===== src/rtl/systolic_tile_ctrl_if.sv =====
// Signal bundle between the tile scheduler / PE-array edge / readout consumer and the tile sequencer.
// master = scheduler/consumer side, slave = systolic_tile_ctrl.
interface systolic_tile_ctrl_if #(
  parameter int ROWS = 4,
  parameter int COLS = 4,
  parameter int KW   = 16,
  parameter int RW   = (ROWS > 1) ? $clog2(ROWS) : 1
);
  logic                 start;
  logic [KW-1:0]        k_len;
  logic                 busy;
  logic                 done;
  logic                 stall;
  logic                 pe_en;
  logic                 pe_clear;
  logic [ROWS-1:0]      a_vld;
  logic [ROWS*KW-1:0]   a_kidx;
  logic [COLS-1:0]      b_vld;
  logic [COLS*KW-1:0]   b_kidx;
  logic                 out_valid;
  logic                 out_ready;
  logic [RW-1:0]        out_row;

  modport master (
    output start, k_len, stall, out_ready,
    input  busy, done, pe_en, pe_clear, a_vld, a_kidx, b_vld, b_kidx, out_valid, out_row
  );

  modport slave (
    input  start, k_len, stall, out_ready,
    output busy, done, pe_en, pe_clear, a_vld, a_kidx, b_vld, b_kidx, out_valid, out_row
  );
endinterface


===== src/rtl/systolic_tile_ctrl.sv =====
// Sequencer for one output tile of a ROWS x COLS systolic MAC array: clear, skewed feed, drain, readout.
// Optional SYSTOLIC_CTRL_PERF_EN adds saturating stall_cnt_o / tile_cnt_o performance counters.
module systolic_tile_ctrl #(
  parameter int ROWS = 4,
  parameter int COLS = 4,
  parameter int KW   = 16,
  parameter int RW   = (ROWS > 1) ? $clog2(ROWS) : 1
) (
  input  logic                 clk,
  input  logic                 rstn,
  systolic_tile_ctrl_if.slave  bus
`ifdef SYSTOLIC_CTRL_PERF_EN
  ,
  output logic [31:0]          stall_cnt_o,
  output logic [31:0]          tile_cnt_o
`endif
);

  localparam int TW = KW + 1;

  typedef enum logic [2:0] {
    IDLE  = 3'd0,
    CLEAR = 3'd1,
    FEED  = 3'd2,
    DRAIN = 3'd3,
    READ  = 3'd4
  } state_e;

  state_e               state_q;
  logic [KW-1:0]        k_len_q;
  logic [TW-1:0]        t_q;
  logic                 busy_q;
  logic                 done_q;
  logic                 pe_en_q;
  logic                 pe_clear_q;
  logic [ROWS-1:0]      a_vld_q;
  logic [ROWS*KW-1:0]   a_kidx_q;
  logic [COLS-1:0]      b_vld_q;
  logic [COLS*KW-1:0]   b_kidx_q;
  logic                 out_valid_q;
  logic [RW-1:0]        out_row_q;

  logic [TW-1:0]        t_d;
  logic [ROWS-1:0]      a_vld_d;
  logic [ROWS*KW-1:0]   a_kidx_d;
  logic [COLS-1:0]      b_vld_d;
  logic [COLS*KW-1:0]   b_kidx_d;
  logic [TW-1:0]        k_ext;
  logic [TW-1:0]        t_last;
  logic                 feed_stall;

  // Lane n carries reduction index t-n while that index lies inside 0..k_len-1.
  function automatic logic lane_vld(input logic [TW-1:0] t, input logic [TW-1:0] lane,
                                    input logic [TW-1:0] klen);
    return (t >= lane) && ((t - lane) < klen);
  endfunction

  assign k_ext      = {1'b0, k_len_q};
  assign t_last     = k_ext + TW'(ROWS + COLS - 3);
  assign feed_stall = (state_q == FEED) && bus.stall;

  always_comb begin
    t_d      = (state_q == FEED) ? t_q + TW'(1) : '0;
    a_vld_d  = '0;
    a_kidx_d = '0;
    b_vld_d  = '0;
    b_kidx_d = '0;
    for (int i = 0; i < ROWS; i++) begin
      a_vld_d[i]           = lane_vld(t_d, TW'(i), k_ext);
      a_kidx_d[i*KW +: KW] = a_vld_d[i] ? (t_d[KW-1:0] - KW'(i)) : '0;
    end
    for (int j = 0; j < COLS; j++) begin
      b_vld_d[j]           = lane_vld(t_d, TW'(j), k_ext);
      b_kidx_d[j*KW +: KW] = b_vld_d[j] ? (t_d[KW-1:0] - KW'(j)) : '0;
    end
  end

  // Edge outputs are registered one step ahead so they always describe the current t_q.
  always_ff @(posedge clk or negedge rstn) begin
    if (!rstn) begin
      state_q     <= IDLE;
      k_len_q     <= '0;
      t_q         <= '0;
      busy_q      <= 1'b0;
      done_q      <= 1'b0;
      pe_en_q     <= 1'b0;
      pe_clear_q  <= 1'b0;
      a_vld_q     <= '0;
      a_kidx_q    <= '0;
      b_vld_q     <= '0;
      b_kidx_q    <= '0;
      out_valid_q <= 1'b0;
      out_row_q   <= '0;
    end else begin
      done_q <= 1'b0;
      case (state_q)
        IDLE: begin
          if (bus.start) begin
            state_q    <= CLEAR;
            k_len_q    <= bus.k_len;
            busy_q     <= 1'b1;
            pe_en_q    <= 1'b1;
            pe_clear_q <= 1'b1;
          end
        end
        CLEAR: begin
          pe_clear_q <= 1'b0;
          t_q        <= t_d;
          if (k_len_q == '0) begin
            state_q <= DRAIN;
          end else begin
            state_q  <= FEED;
            a_vld_q  <= a_vld_d;
            a_kidx_q <= a_kidx_d;
            b_vld_q  <= b_vld_d;
            b_kidx_q <= b_kidx_d;
          end
        end
        FEED: begin
          if (!bus.stall) begin
            if (t_q == t_last) begin
              state_q  <= DRAIN;
              a_vld_q  <= '0;
              a_kidx_q <= '0;
              b_vld_q  <= '0;
              b_kidx_q <= '0;
            end else begin
              t_q      <= t_d;
              a_vld_q  <= a_vld_d;
              a_kidx_q <= a_kidx_d;
              b_vld_q  <= b_vld_d;
              b_kidx_q <= b_kidx_d;
            end
          end
        end
        DRAIN: begin
          state_q     <= READ;
          pe_en_q     <= 1'b0;
          out_valid_q <= 1'b1;
          out_row_q   <= '0;
        end
        READ: begin
          if (bus.out_ready) begin
            if (out_row_q == RW'(ROWS - 1)) begin
              state_q     <= IDLE;
              busy_q      <= 1'b0;
              out_valid_q <= 1'b0;
              out_row_q   <= '0;
              done_q      <= 1'b1;
            end else begin
              out_row_q <= out_row_q + RW'(1);
            end
          end
        end
        default: state_q <= IDLE;
      endcase
    end
  end

  assign bus.busy      = busy_q;
  assign bus.done      = done_q;
  assign bus.pe_en     = pe_en_q & ~feed_stall;
  assign bus.pe_clear  = pe_clear_q;
  assign bus.a_vld     = a_vld_q;
  assign bus.a_kidx    = a_kidx_q;
  assign bus.b_vld     = b_vld_q;
  assign bus.b_kidx    = b_kidx_q;
  assign bus.out_valid = out_valid_q;
  assign bus.out_row   = out_row_q;

`ifdef SYSTOLIC_CTRL_PERF_EN
  logic [31:0] stall_cnt_q;
  logic [31:0] tile_cnt_q;

  // Both counters stick at all-ones and only reset clears them.
  always_ff @(posedge clk or negedge rstn) begin
    if (!rstn) begin
      stall_cnt_q <= '0;
      tile_cnt_q  <= '0;
    end else begin
      if (feed_stall && (stall_cnt_q != '1)) begin
        stall_cnt_q <= stall_cnt_q + 32'd1;
      end
      if (done_q && (tile_cnt_q != '1)) begin
        tile_cnt_q <= tile_cnt_q + 32'd1;
      end
    end
  end

  assign stall_cnt_o = stall_cnt_q;
  assign tile_cnt_o  = tile_cnt_q;
`endif

endmodule


===== src/flat_wrapper.sv =====
// flat-port wrapper written by rule: the top's interface ports become plain ports
module systolic_tile_ctrl_flat 
#(
  parameter int ROWS = 4,
  parameter int COLS = 4,
  parameter int KW   = 16,
  parameter int RW   = (ROWS > 1) ? $clog2(ROWS) : 1
)
  (clk, rstn, bus_start, bus_k_len, bus_stall, bus_out_ready, bus_busy, bus_done, bus_pe_en, bus_pe_clear, bus_a_vld, bus_a_kidx, bus_b_vld, bus_b_kidx, bus_out_valid, bus_out_row);
  systolic_tile_ctrl_if #(.ROWS(ROWS), .COLS(COLS), .KW(KW), .RW(RW)) bus_i ();
  input  logic clk;
  input  logic rstn;
  input wire logic [$bits(bus_i.start)-1:0] bus_start;
  input wire logic [$bits(bus_i.k_len)-1:0] bus_k_len;
  input wire logic [$bits(bus_i.stall)-1:0] bus_stall;
  input wire logic [$bits(bus_i.out_ready)-1:0] bus_out_ready;
  output wire logic [$bits(bus_i.busy)-1:0] bus_busy;
  output wire logic [$bits(bus_i.done)-1:0] bus_done;
  output wire logic [$bits(bus_i.pe_en)-1:0] bus_pe_en;
  output wire logic [$bits(bus_i.pe_clear)-1:0] bus_pe_clear;
  output wire logic [$bits(bus_i.a_vld)-1:0] bus_a_vld;
  output wire logic [$bits(bus_i.a_kidx)-1:0] bus_a_kidx;
  output wire logic [$bits(bus_i.b_vld)-1:0] bus_b_vld;
  output wire logic [$bits(bus_i.b_kidx)-1:0] bus_b_kidx;
  output wire logic [$bits(bus_i.out_valid)-1:0] bus_out_valid;
  output wire logic [$bits(bus_i.out_row)-1:0] bus_out_row;
  assign bus_i.start = bus_start;
  assign bus_i.k_len = bus_k_len;
  assign bus_i.stall = bus_stall;
  assign bus_i.out_ready = bus_out_ready;
  assign bus_busy = bus_i.busy;
  assign bus_done = bus_i.done;
  assign bus_pe_en = bus_i.pe_en;
  assign bus_pe_clear = bus_i.pe_clear;
  assign bus_a_vld = bus_i.a_vld;
  assign bus_a_kidx = bus_i.a_kidx;
  assign bus_b_vld = bus_i.b_vld;
  assign bus_b_kidx = bus_i.b_kidx;
  assign bus_out_valid = bus_i.out_valid;
  assign bus_out_row = bus_i.out_row;
  systolic_tile_ctrl #(.ROWS(ROWS), .COLS(COLS), .KW(KW), .RW(RW)) u_core (.clk(clk), .rstn(rstn), .bus(bus_i));
endmodule

===== config.mk =====
export PLATFORM = asap7
export DESIGN_NAME = systolic_tile_ctrl_flat
export DESIGN_NICKNAME = d
export VERILOG_FILES = /design/src/rtl/systolic_tile_ctrl_if.sv /design/src/rtl/systolic_tile_ctrl.sv /design/src/flat_wrapper.sv
export SDC_FILE = /design/constraint.sdc
export NUM_CORES = 1
export LEC_CHECK = 0
export BUFFER_PORTS_ARGS = -buffer_cell BUFx2_ASAP7_75t_R
export CORE_AREA = 3 3 21.4 17
export CORNER = TC
export CTS_CLUSTER_SIZE = 16
export DETAILED_ROUTE_END_ITERATION = 6
export DIE_AREA = 0 0 24.4 20
export GPL_TIMING_DRIVEN = 0
export PLACE_DENSITY = 0.73
export SETUP_SLACK_MARGIN = 20.0
export SLEW_MARGIN = 30
export SYNTH_ARGS = -nofsm -noshare
export SYNTH_HDL_FRONTEND = slang
export SYNTH_SLANG_ARGS = --single-unit

===== constraint.sdc =====
# times in ps, capacitances in fF
create_clock -name clk -period 1045 [get_ports clk]
set_input_delay 52.25 -clock clk [delete_from_list [all_inputs] [get_ports clk]]
set_output_delay 52.25 -clock clk [all_outputs]
set_load 0.5 [all_outputs]

* Word-level counts from Yosys, hierarchy flattened
Index checks and enable logic that the tools add are counted.
** Word-level totals
- Flip-flop bits (word level) :: 111
- Bits of input ports :: 21
- Logic and storage cells :: 98
** Operators by class
- Add/sub/neg operators :: 9
- $lt $le $gt $ge :: 7
- Equality and inequality tests :: 13
- Muxes and demuxes :: 36
- Bitwise operators :: 2
- Reduce and logical (&&, ||, !) cells :: 20
** Operators with widths (count)
- $mux W64 :: 3
- $pmux W64 S2 :: 1
- $lt A17 B16 Y1 :: 4
- $mux W16 :: 4
- $mux W17 :: 3
- $ge A17 B2 Y1 const B :: 2
- $pmux W17 S2 :: 1
- $sub A17 B2 Y17 const B :: 2
- $sub A16 B2 Y16 const B :: 2
- $add A16 B3 Y17 const B :: 1
- $add A17 B1 Y17 const B :: 1
- $eq A17 B17 Y1 :: 1
- $ge A17 B1 Y1 const B :: 1
- $sub A17 B1 Y17 const B :: 1
- $logic_not A16 Y1 :: 1
- $sub A16 B1 Y16 const B :: 1
- $mux W3 :: 5
- $pmux W3 S5 :: 1
- $mux W4 :: 3
- $ne A2 B2 Y1 const B :: 6
- $reduce_bool A2 Y1 :: 5
- $reduce_and A3 Y1 :: 3
- $pmux W1 S2 :: 4
- $pmux W4 S2 :: 1
- other kinds (16) :: 30

* Depth between registers and ports, before layout
Gate-level depths: netlist (run 1).
- Depth in word-level cells :: 9
- Gate-level depth with buffers :: 17

* Worst setup path before layout (run 1)
No wires, ideal clock.
- Kind :: reg-to-reg
- Start :: register u_core.state_q[2]
- End :: register u_core.b_kidx_q[58], in the netlist u_core.bus.b_kidx[58]
- Setup time :: 27.3 ps
- Arrival time :: 529.5 ps
- Slack :: 488.2 ps
- Cell stages (with the launch flop) :: 16
- Cells stage by stage :: DFFASRHQNx1 AND2x2 BUFx3 NAND2x1 BUFx2 NOR3x1 OR3x1 OR4x1 XNOR2x2 OA221x2 AO221x1 AO21x1 OA211x2 BUFx12f BUFx12f OAI22x1
** Between the ends
- Word-level cells in the longest chain between the ends :: 9
- Elaborated cells on any way between the ends :: 17
** RTL lines
- from (decl) :: line systolic_tile_ctrl.sv:29 : state_e state_q;
- from (signal assigned) :: line systolic_tile_ctrl.sv:81 : state_q <= IDLE;
- from (signal assigned) :: line systolic_tile_ctrl.sv:99 : state_q <= CLEAR;
- from (signal assigned) :: line systolic_tile_ctrl.sv:110 : state_q <= DRAIN;
- $eq A3 B2 Y1 :: line systolic_tile_ctrl.sv:63, systolic_tile_ctrl.sv:96
- $mux W17 :: line systolic_tile_ctrl.sv:63 : t_d = (state_q == FEED) ? t_q + TW'(1) : '0;
- $sub A17 B2 Y17 :: line systolic_tile_ctrl.sv:55 : return (t >= lane) && ((t - lane) < klen);
- $lt A17 B16 Y1 :: line systolic_tile_ctrl.sv:55
- $logic_and A1 B1 Y1 :: line systolic_tile_ctrl.sv:55
- $mux W16 :: line systolic_tile_ctrl.sv:74 : b_kidx_d[j*KW +: KW] = b_vld_d[j] ? (t_d[KW-1:0] - KW'(j)) : '0;
- $mux W64 :: line systolic_tile_ctrl.sv:121 : if (t_q == t_last) begin
- $mux W64 :: line systolic_tile_ctrl.sv:120 : if (!bus.stall) begin
- $pmux W64 S2 :: line systolic_tile_ctrl.sv:96 : case (state_q)
- to (signal assigned) :: line systolic_tile_ctrl.sv:116 : b_kidx_q <= b_kidx_d;
- to (signal assigned) :: line systolic_tile_ctrl.sv:132 : b_kidx_q <= b_kidx_d;
- to (decl) :: line systolic_tile_ctrl.sv:39 : logic [COLS*KW-1:0] b_kidx_q;
Several ways; a longest one is shown, not always the timed one. The select of a mux whose other input is x is not followed.
A chain may end at the register's enable or synchronous reset.

* Final worst setup path (run 1)
- Start :: register u_core.state_q[2]
- End :: register u_core.b_kidx_q[62], in the netlist u_core.bus.b_kidx[62]
Same word-level chain as after synthesis.

==> results of run 1 <==
final timing paths:
path	start	end	slack [ps]	cells past startpoint
min in group asynchronous	rstn	u_core.t_q[12]$_DFFE_PN0P_	10	3
worst min register to register	u_core.bus.out_valid$_DFFE_PN0P_	u_core.bus.out_valid$_DFFE_PN0P_	55	1
worst max-delay path	u_core.state_q[2]$_DFFE_PN0P_	u_core.bus.b_kidx[62]$_DFFE_PN0P_	420	15
max in group asynchronous	rstn	u_core.bus.b_kidx[3]$_DFFE_PN0P_	988	3
worst min-delay path	bus_k_len[6]	u_core.k_len_q[6]$_DFFE_PN0P_	8	3
worst max register to register	u_core.state_q[2]$_DFFE_PN0P_	u_core.bus.b_kidx[62]$_DFFE_PN0P_	420	15
per-layer routing:
layer	vias to the layer above	routed length, um	share of wire
M1	3636	-	-
M2	5455	1340	0.38
M3	838	1460	0.41
M4	111	631	0.18
M5	0	118	0.033
M6	0	0	0
M7	-	0	0
area by class of cell:
class                   count  share of cell area
plain buffers             135              0.0724
clock buffers              11             0.00860
clock inverters             5             0.00544
inverters                 134              0.0398
multi-input cells         560               0.448
flip-flops and latches    111               0.285
well taps                 100              0.0198
tie cells                 111              0.0329
repair buffers            167              0.0878
stage by stage:
stage | cells | hold WS (ps) | cell area [um^2]
after floorplan | 1051 | 31.1 | 130
after global placement | 1313 | 57.0 | 144
after detailed placement | 1315 | 54.6 | 145
after CTS | 1334 | 9.09 | 147
after global routing | 1334 | 4.48 | 147
final | 1334 | 7.98 | 147
placed cells by master (no fill, tap or decap), types with 19 or more instances in the layout:
| cell type | n |
|---|---|
| AND2x2 | 41 |
| DFFASRHQNx1 | 111 |
| OR2x2 | 22 |
| INVx1 | 134 |
| AND3x1 | 34 |
| BUFx2 | 283 |
| OAI22x1 | 60 |
| TIEHIx1 | 111 |
| NAND2x1 | 22 |
| XNOR2x2 | 53 |
| OA21x2 | 19 |
| OR3x1 | 40 |
| AND4x1 | 19 |
| AO21x1 | 67 |
| NOR2x1 | 19 |
state kept, by name, summed over array words and instances (netlist names):
signal and count:
u_core.bus.out_valid 1, u_core.bus.out_row 2, u_core.bus.pe_clear 1, u_core.bus.a_vld 4
u_core.bus.b_kidx 64, u_core.bus.busy 1, u_core.pe_en_q 1, u_core.t_q 17
u_core.k_len_q 16, u_core.bus.done 1, u_core.state_q 3
worst max-delay path: cells and delay by family, from the launching register on:
| family | cells | cell delay, ps |
|---|---|---|
| compound gates | 3 | 84 |
| xor+xnor | 1 | 34 |
| buf+inv | 4 | 115 |
| flops | 1 | 86 |
| simple gates | 7 | 274 |
logic make-up (layout without fill, tap and decap cells):
group,after synthesis,count (layout)
buffers and inverters,269,452
AO/OA/AOI/OAI,250,250
AND/OR/NAND/NOR,239,239
flip-flops,111,111
XOR/XNOR,63,63
adder cells (fa/ha/maj),8,8
other,1,111
what timing repair did:
action | CTS | global route
endpoints found under the setup margin | 0 | 0
gates resized for setup | 0 | 0
hold buffers | 3 | 0
endpoints found under the hold margin | 10 | 0
power by group:
group          switching [mW]  leakage, nW  internal [mW]
registers              0.0200         16.6          0.122
logic                   0.228          111          0.170
clock network          0.0468         2.32         0.0257
total                   0.295          130          0.317
==> results.py, run 1 <==
metrics = {
    "outcome": {
        "status": "complete, no violations",
    },
    "die": {
        "io_pins": 164,
        "die_y_um": 20,
        "rows": 50,
        "start_util": 0.503,
        "coreArea_um2": 248,
        "fp.dieW_um": 24.4,
        "die_area_um2": 488,
    },
    "route": {
        "routed_wl_mm": 3.54,
        "drc": 0,
        "via_count": 10000,
        "wl_per_cell_um": 2.66,
        "drtAntennaViolNets": 0,
        "drt-vias-per-instance": 7.53,
        "drt_first_iter_violations": 229,
        "firstDrtPassIters": 6,
    },
    "global_route": {
        "grt_max_degree": 53,
        "gr-usage-all-layers": 0.0839,
        "use_m2": 0.208,
        "grt_pass1_wl_mm": 5.17,
        "grt_use_m3": 0.143,
        "grt_pass1_vias": 8412,
        "grt-ovfl-total": 0,
        "busiest_layer": "M2",
        "gr-usage-m4": 0.0445,
    },
    "worst_setup_path": {
        "slowest_stage": "DFFASRHQNx1",
        "required_ps": 1098,
        "crit_path_end_kind": "register",
        "cp-start-kind": "register",
        "crit_type": "reg2reg",
        "worstPathArrival_ps": 678,
        "max_stage_delay_ps": 86,
        "cp_cell_sequence": "AND2x2 -> BUFx3 -> NAND2x1 -> BUFx2 -> NOR3x1 -> OR3x1 -> OR4x2 -> XNOR2x1 -> OR2x2 -> AO21x1 -> OR4x1 -> OA211x2 -> BUFx12f -> BUFx12f -> OAI22x1",
        "cpMostUsedCell": "BUFx12f",
        "worstPathMaxFanout": 10,
    },
    "logic_synthesis": {
        "ys_seq_area_frac": 0.337,
        "yosysUniqueCellTypes": 47,
        "yosysMostFrequentCell": "INVx1",
        "synthTopCellsByArea": "DFFASRHQNx1, OAI22x1, BUFx2",
        "synth_fa_ha_area_frac": 0.00842,
        "synth_top_area_frac": 0.337,
        "synth-seq-cells": 111,
        "synth_area_leader_cell": "DFFASRHQNx1",
        "syn_avg_cell_area_um2": 0.133,
        "netlist_top_cells_count": "INVx1, BUFx2, DFFASRHQNx1",
        "synthArstFlopShare": 1.00,
        "synth_xor_area_frac": 0.0814,
        "synthCells": 941,
        "synthSimpleGateAreaFrac": 0.183,
        "synth_ff_type": "DFFASRHQNx1",
        "synth-compound-area-share": 0.257,
        "synth_comb_area_leader": "compound AO/OA/AOI/OAI gates",
        "synth_area_um2": 125,
        "ys_warn_count": 1,
    },
    "layout": {
        "drive_gt1_frac": 0.415,
        "multi_input_area_um2": 66.0,
        "insertedDiodeCount": 0,
        "fin_nets": 1250,
        "syn2layout_area_growth_pct": 18.2,
        "regArea_um2": 42.1,
        "postLayoutCoreUtil": 0.595,
        "n_fill_cell": 1437,
    },
    "hold_path": {
        "hold_class": "in2reg",
    },
    "power_and_ir_drop": {
        "power.total_uw": 612,
        "power_leakage_nw": 130,
        "p_per_area_mw_per_mm2": 4150,
        "ir_worst_vdd_uv": 1660,
    },
    "clocking": {
        "root_buffer": "BUFx4",
        "insertion_delay_ps": 73,
        "h-tree-depth": 3,
        "cts_tree": "built",
        "clk_path_buf_depth": 2,
        "cts_setup_buffers": 0,
        "clkTransAtPathRegs_ps": 37,
        "cts_buffers": 9,
        "clock_sinks": 111,
    },
    "timing": {
        "final.setup.tns_ps": 0,
        "layout_min_cycle_time_ps": 625,
        "min_period_over_period": 0.598,
        "setup_viol": 0,
        "worstMarginPinSlew_ps": 100,
        "finalHoldViolations": 0,
        "fmax_mhz": 1600,
        "slew_headroom": 0.687,
        "skew_ps": 7.90,
        "grt_setup_unrepaired": "no",
        "fin_ws_ps": 420,
        "slew_viol_final": 0,
    },
    "run": {
        "maxCapViolations": 0,
    },
    "place": {
        "gp_congestion": 0.608,
        "dp_hpwl_mm": 2.88,
        "pre_cts_slack_ps": 433,
        "io_buffers": 162,
    },
}
(Power assumes the default switching activity.)
==> inputs of run 2 (changes only) <==
--- a/config.mk
+++ b/config.mk
@@ -5,14 +5,15 @@
 export SDC_FILE = /design/constraint.sdc
 export NUM_CORES = 1
 export LEC_CHECK = 0
+export ABC_AREA = 1
 export BUFFER_PORTS_ARGS = -buffer_cell BUFx2_ASAP7_75t_R
-export CORE_AREA = 3 3 21.4 17
+export CORE_AREA = 3 3 22.9 18.2
 export CORNER = TC
 export CTS_CLUSTER_SIZE = 16
 export DETAILED_ROUTE_END_ITERATION = 6
-export DIE_AREA = 0 0 24.4 20
+export DIE_AREA = 0 0 25.9 21.2
 export GPL_TIMING_DRIVEN = 0
-export PLACE_DENSITY = 0.73
+export PLACE_DENSITY = 0.72
 export SETUP_SLACK_MARGIN = 20.0
 export SLEW_MARGIN = 30
 export SYNTH_ARGS = -nofsm -noshare
==> constraint.sdc (replaced) <==
# times in ps, capacitances in fF
create_clock -name clk -period 650 [get_ports clk]
set_input_delay 32.5 -clock clk [delete_from_list [all_inputs] [get_ports clk]]
set_output_delay 32.5 -clock clk [all_outputs]
set_load 0.5 [all_outputs]
==> results.py, run 2 <==
metrics = {
    "route": {
        "wl_m4_um": 376,
        "drt-vias-per-instance": 6.83,
        "drtAntennaViolNets": 0,
        "drc": 0,
        "drt-m2-wl_mm": 1.28,
        "routed_wl_mm": 3.63,
        "wl_per_cell_um": 2.24,
        "firstDrtPassIters": 3,
        "drt_first_iter_violations": 167,
        "via_count": 11000,
        "m3_wirelength_mm": 1.83,
    },
    "clocking": {
        "root_buffer": "BUFx4",
        "h-tree-depth": 3,
        "clock_sinks": 111,
        "insertion_delay_ps": 71,
        "clk_path_buf_depth": 2,
        "cts_buffers": 9,
        "cts_tree": "built",
        "clkTransAtPathRegs_ps": 32,
        "cts_setup_buffers": 0,
    },
    "logic_synthesis": {
        "synth_top_area_frac": 0.288,
        "netlist_top_cells_count": "NAND2x1, INVx1, OAI21x1",
        "ys_warn_count": 1,
        "syn_avg_cell_area_um2": 0.122,
        "synth_area_leader_cell": "DFFASRHQNx1",
        "synthCells": 1195,
        "yosysMostFrequentCell": "NAND2x1",
        "ys_seq_area_frac": 0.288,
        "synthArstFlopShare": 1.00,
        "yosysUniqueCellTypes": 38,
        "synth-seq-cells": 111,
        "synth_ff_type": "DFFASRHQNx1",
        "synth_area_um2": 146,
        "synthTopCellsByArea": "DFFASRHQNx1, OAI21x1, NAND2x1",
    },
    "outcome": {
        "status": "complete, no violations",
    },
    "timing": {
        "holdWs_ps": 3.61,
        "setup_viol": 0,
        "slew_viol_final": 0,
        "skew_ps": 6.13,
        "final.setup.tns_ps": 0,
        "worstMarginPinSlew_ps": 113,
        "fmax_mhz": 1640,
        "min_period_over_period": 0.936,
        "grt_setup_unrepaired": "no",
        "layout_min_cycle_time_ps": 608,
        "slew_headroom": 0.647,
        "finalHoldViolations": 0,
    },
    "worst_setup_path": {
        "required_ps": 701,
        "worstPathArrival_ps": 660,
        "cp-start-kind": "register",
        "timing.rr.end": "u_core.bus.b_kidx[59]$_DFFE_PN0P_",
        "crit_type": "reg2reg",
        "r2r_cells": 15,
        "startpoint": "u_core.state_q[1]$_DFFE_PN0P_",
        "r2r_slack_ps": 42,
        "endpoint": "u_core.bus.b_kidx[59]$_DFFE_PN0P_",
        "worstPathMaxFanout": 10,
        "crit_path_end_kind": "register",
        "worstReg2RegStart": "u_core.state_q[1]$_DFFE_PN0P_",
    },
    "die": {
        "rows": 55,
        "io_pins": 164,
        "start_util": 0.495,
        "coreArea_um2": 295,
        "die_y_um": 21.2,
        "die_area_um2": 549,
        "fp.dieW_um": 25.9,
    },
    "layout": {
        "drive_gt1_frac": 0.288,
        "fin_cells": 1616,
        "largest_reg_flops": 64,
        "insertedDiodeCount": 0,
        "syn2layout_area_growth_pct": 16.3,
        "final_cell_mix": "BUFx2, NAND2x1, INVx1",
        "fin_nets": 1523,
        "layout_commonest_cell": "BUFx2",
    },
    "place": {
        "io_buffers": 162,
        "placed_cells": 1579,
        "dp_hpwl_mm": 3.08,
        "gp_congestion": 0.562,
    },
    "global_route": {
        "grt_pass1_wl_mm": 5.57,
        "grt_max_degree": 48,
        "grt_pass1_vias": 10000,
        "gr-usage-all-layers": 0.0787,
        "grt-ovfl-total": 0,
    },
    "power_and_ir_drop": {
        "power_leakage_nw": 144,
        "ir_worst_vdd_uv": 2160,
        "p_per_area_mw_per_mm2": 6290,
        "power.total_mw": 1.07,
    },
    "hold_path": {
        "hold_class": "in2reg",
        "min_path_cells": 4,
    },
    "run": {
        "maxCapViolations": 0,
    },
}
[run 2: changes by cell type in the layout (fill, tap and decap cells not counted), moves of 17 or more]
cell,change
NAND2x1,+170
OAI21x1,+132
NOR2x1,+97
AOI21x1,+55
XNOR2x2,-48
OAI22x1,-41
NAND3x1,+37
OR3x1,-37
INVx1,+34
AO21x1,-30
XOR2x2,+28
AND2x2,-27
OR2x2,-20
AND4x1,-17
[run 2: cell families after synthesis]
family / count (synthesis) / synth area share
compound gates: 289 / 0.229
flops: 111 / 0.288
other cells: 1 / 0.000299
simple gates: 451 / 0.315
fa+ha+maj: 7 / 0.00628
buf+inv: 295 / 0.117
xor+xnor: 41 / 0.0451
[run 2: cell type report]
type                    instances  area, um^2
clock inverters                 3       0.233
multi-input cells             788        87.0
repair buffers                186        14.3
fillers                      1708         125
plain buffers                 119        9.26
well taps                     110        3.21
flip-flops and latches        111        42.1
tie cells                     111        4.86
clock buffers                  12        1.24
inverters                     176        7.81
[run 2: repair_timing]
item                                   4_1_cts  5_1_grt
hold buffers                                21        1
gates resized for setup                      0        1
endpoints found under the hold margin       41        4
setup endpoints to repair                    0        1
[run 2: worst min-delay path by stage]
stage | start | end | slack [ps]
6_report | bus_out_ready | u_core.bus.out_row[0]$_DFFE_PN0P_ | 4
3_3_place_gp | u_core.bus.a_vld[2]$_DFFE_PN0P_ | u_core.bus.a_vld[2]$_DFFE_PN0P_ | 57
3_5_place_dp | rstn | u_core.bus.a_vld[2]$_DFFE_PN0P_ | 41
4_1_cts | bus_start | u_core.k_len_q[11]$_DFFE_PN0P_ | 0.2
2_1_floorplan | rstn | u_core.bus.a_vld[0]$_DFFE_PN0P_ | 11
5_1_grt | bus_out_ready | u_core.bus.out_row[0]$_DFFE_PN0P_ | 0.3
[run 2: through the flow]
step	instance area (um^2)	utilization	setup slack [ps]
6_report	170	0.576	41.5
3_5_place_dp	167	0.566	45.5
3_3_place_gp	166	0.563	49.7
4_1_cts	170	0.576	44.2
2_1_floorplan	151	-	111
5_1_grt	170	0.576	21.8
[run 2: critical path: stages (launching register included)]
cell         delay (ps)
DFFASRHQNx1          88
INVx2                26
NAND3x2              27
BUFx3                45
AOI21x1              60
NOR2x1               49
NAND3x1              53
NOR2x1               42
AOI21x1              23
OAI21x1              15
NAND3x1              24
NOR2x1               24
NAND3x1              24
NAND2x2              26
BUFx6f               34
OAI21x1              14
[run 2: layer usage]
layer / global-route usage / share of wire
M2: 0.173 / 0.35
M3: 0.165 / 0.50
M4: 0.0231 / 0.10
M5: 0.0184 / 0.039
M6: 0 / 0
M7: 0 / 0
[run 2: where the power goes]
| part | total, mW | switching (mW) | internal [mW] |
|---|---|---|---|
| sequential | 0.211 | 0.0260 | 0.185 |
| combinational | 0.756 | 0.485 | 0.271 |
| clock | 0.102 | 0.0669 | 0.0353 |
==> inputs of run 3 (changes only) <==
--- a/config.mk
+++ b/config.mk
@@ -13,7 +13,7 @@
 export DETAILED_ROUTE_END_ITERATION = 6
 export DIE_AREA = 0 0 25.9 21.2
 export GPL_TIMING_DRIVEN = 0
-export PLACE_DENSITY = 0.72
+export PLACE_DENSITY = 0.74
 export SETUP_SLACK_MARGIN = 20.0
 export SLEW_MARGIN = 30
 export SYNTH_ARGS = -nofsm -noshare
==> constraint.sdc (replaced) <==
# times in ps, capacitances in fF
create_clock -name clk -period 550 [get_ports clk]
set_input_delay 27.5 -clock clk [delete_from_list [all_inputs] [get_ports clk]]
set_output_delay 27.5 -clock clk [all_outputs]
set_load 0.5 [all_outputs]
==> results.py, run 3 (synthesis gave the netlist of run 2 again) <==
metrics = {
    "clocking": {
        "root_buffer": "BUFx4",
        "clk_path_buf_depth": 2,
        "cts_tree": "built",
        "cts_buffers": 9,
        "clkTransAtPathRegs_ps": 30,
        "insertion_delay_ps": 71,
        "clock_sinks": 111,
        "h-tree-depth": 3,
    },
    "worst_setup_path": {
        "cpMostUsedCell": "NAND2x1",
        "cp_cell_sequence": "BUFx3 -> OAI21x1 -> NAND3x1 -> NOR2x1 -> NAND2x1 -> NOR2x1 -> NAND2x1 -> NOR2x1 -> AND2x2 -> XOR2x2 -> NAND3x1 -> NOR3x1 -> AOI21x1 -> BUFx4f -> NAND2x1 -> NAND2x1",
        "cp-start-kind": "register",
        "worstPathArrival_ps": 569,
        "worstPathMaxFanout": 10,
        "crit_path_end_kind": "register",
        "max_stage_delay_ps": 60,
        "slowest_stage": "DFFASRHQNx1",
        "crit_type": "reg2reg",
        "required_ps": 603,
    },
    "timing": {
        "worstMarginPinSlew_ps": 140,
        "skew_ps": 6.74,
        "min_period_over_period": 0.938,
        "layout_min_cycle_time_ps": 516,
        "setup_viol": 0,
        "slew_headroom": 0.561,
        "slew_viol_final": 0,
        "fin_ws_ps": 34.1,
        "finalHoldViolations": 0,
        "fmax_mhz": 1940,
        "final.setup.tns_ps": 0,
        "grt_setup_unrepaired": "yes",
    },
    "die": {
        "die_area_um2": 549,
        "start_util": 0.495,
        "coreArea_um2": 295,
        "rows": 55,
        "fp.dieW_um": 25.9,
        "io_pins": 164,
        "die_y_um": 21.2,
    },
    "layout": {
        "fin_nets": 1606,
        "syn2layout_area_growth_pct": 23.3,
        "final_cell_mix": "BUFx2, NAND2x1, INVx1",
        "drive_gt1_frac": 0.350,
        "layout_commonest_cell": "BUFx2",
        "n_fill_cell": 1634,
        "insertedDiodeCount": 0,
        "fin_cells": 1698,
        "design_area_um2": 180,
        "largest_reg_flops": 64,
    },
    "hold_path": {
        "hold_class": "in2reg",
    },
    "place": {
        "gp_congestion": 0.568,
        "placed_cells": 1579,
        "io_buffers": 162,
        "placed_area_um2": 167,
        "dp_hpwl_mm": 3.06,
        "pre_cts_slack_ps": -56.6,
    },
    "global_route": {
        "grt-ovfl-total": 0,
        "grt_max_degree": 47,
        "gr-usage-all-layers": 0.0819,
        "grt_pass1_vias": 10400,
        "grt_pass1_wl_mm": 5.79,
    },
    "route": {
        "drc": 0,
        "routed_wl_mm": 3.78,
        "wl_per_cell_um": 2.23,
        "firstDrtPassIters": 4,
        "via_count": 11500,
        "drtAntennaViolNets": 0,
        "drt-vias-per-instance": 6.80,
        "drt_first_iter_violations": 204,
    },
    "power_and_ir_drop": {
        "power_leakage_nw": 163,
        "power.total_mw": 1.33,
        "ir_worst_vdd_uv": 2650,
        "p_per_area_mw_per_mm2": 7350,
    },
    "outcome": {
        "status": "complete, no violations",
    },
    "run": {
        "maxCapViolations": 0,
    },
}
run 3: cell count changes in the layout (fill, tap and decap cells not counted), moves of 3 or more:
cell / previous run / this run
NOR2x1: 116 / 100
INVx1: 168 / 164
NAND2x1: 192 / 176
BUFx6f: 7 / 13
BUFx3: 5 / 74
NAND2x2: 16 / 32
NOR3x1: 19 / 16
NOR3x2: 2 / 5
BUFx2: 292 / 298
BUFx4f: 0 / 3
NOR2x2: 11 / 27
run 3: final timing paths:
check	from	end	depth (start not counted)	slack [ps]
worst min-delay path	bus_k_len[15]	u_core.k_len_q[15]$_DFFE_PN0P_	4	6
min in group asynchronous	rstn	u_core.bus.b_kidx[15]$_DFFE_PN0P_	5	14
worst min register to register	u_core.bus.a_vld[3]$_DFFE_PN0P_	u_core.bus.a_vld[3]$_DFFE_PN0P_	1	56
worst max-delay path	u_core.k_len_q[2]$_DFFE_PN0P_	u_core.t_q[11]$_DFFE_PN0P_	16	34
max in group asynchronous	rstn	u_core.t_q[2]$_DFFE_PN0P_	5	461
worst max register to register	u_core.k_len_q[2]$_DFFE_PN0P_	u_core.t_q[11]$_DFFE_PN0P_	16	34
run 3: worst max-delay path, delay by kind of cell (launching register included):
family	cells	cell delay [ps]
buffers and inverters	2	66
AND/OR/NAND/NOR	11	278
AO/OA/AOI/OAI	2	53
XOR/XNOR	1	31
flip-flops	1	60
run 3: cell type report:
| class | count | area, um^2 | area share |
|---|---|---|---|
| Buffer | 119 | 9.51 | 0.0527 |
| Clock buffer | 14 | 1.55 | 0.00857 |
| Inverter | 176 | 7.90 | 0.0438 |
| Multi-Input combinational cell | 788 | 89.6 | 0.497 |
| Sequential cell | 111 | 42.1 | 0.233 |
| Tap cell | 110 | 3.21 | 0.0178 |
| Tie cell | 111 | 4.86 | 0.0269 |
| Timing Repair Buffer | 269 | 21.6 | 0.120 |
run 3: metrics by stage:
| step | hold WS (ps) | util |
|---|---|---|
| final | 6.20 | 0.611 |
| after global routing | 0.588 | 0.611 |
| after CTS | 0.477 | 0.596 |
| after detailed placement | 40.6 | 0.566 |
| after global placement | 54.5 | 0.563 |
| after floorplan | 6.34 | - |
run 3: where the power goes:
| part | switching, mW | total [mW] | internal (mW) |
|---|---|---|---|
| Combinational | 0.601 | 0.953 | 0.352 |
| Sequential | 0.0259 | 0.245 | 0.219 |
| Clock | 0.0768 | 0.127 | 0.0503 |
| Total | 0.704 | 1.33 | 0.621 |
run 3: timing repair:
action                                  in CTS  in global routing
pin swaps                                   14                 14
endpoints found under the setup margin      81                 71
hold endpoints to repair                    48                  6
setup buffers                               36                 34
cloned                                       1                  0
resized for setup                           35                 19
hold buffers                                28                  6
run 3: metal layers:
metal | global-route usage | wire, um | part of all wire | vias up
M4 | 0.0261 | 401 | 0.11 | 148
M6 | 0 | 0 | 0 | 0
M3 | 0.172 | 1940 | 0.51 | 677
M1 | - | - | - | 4399
M7 | 0 | 0 | 0 | -
M2 | 0.180 | 1310 | 0.35 | 6315
M5 | 0.0178 | 136 | 0.036 | 0
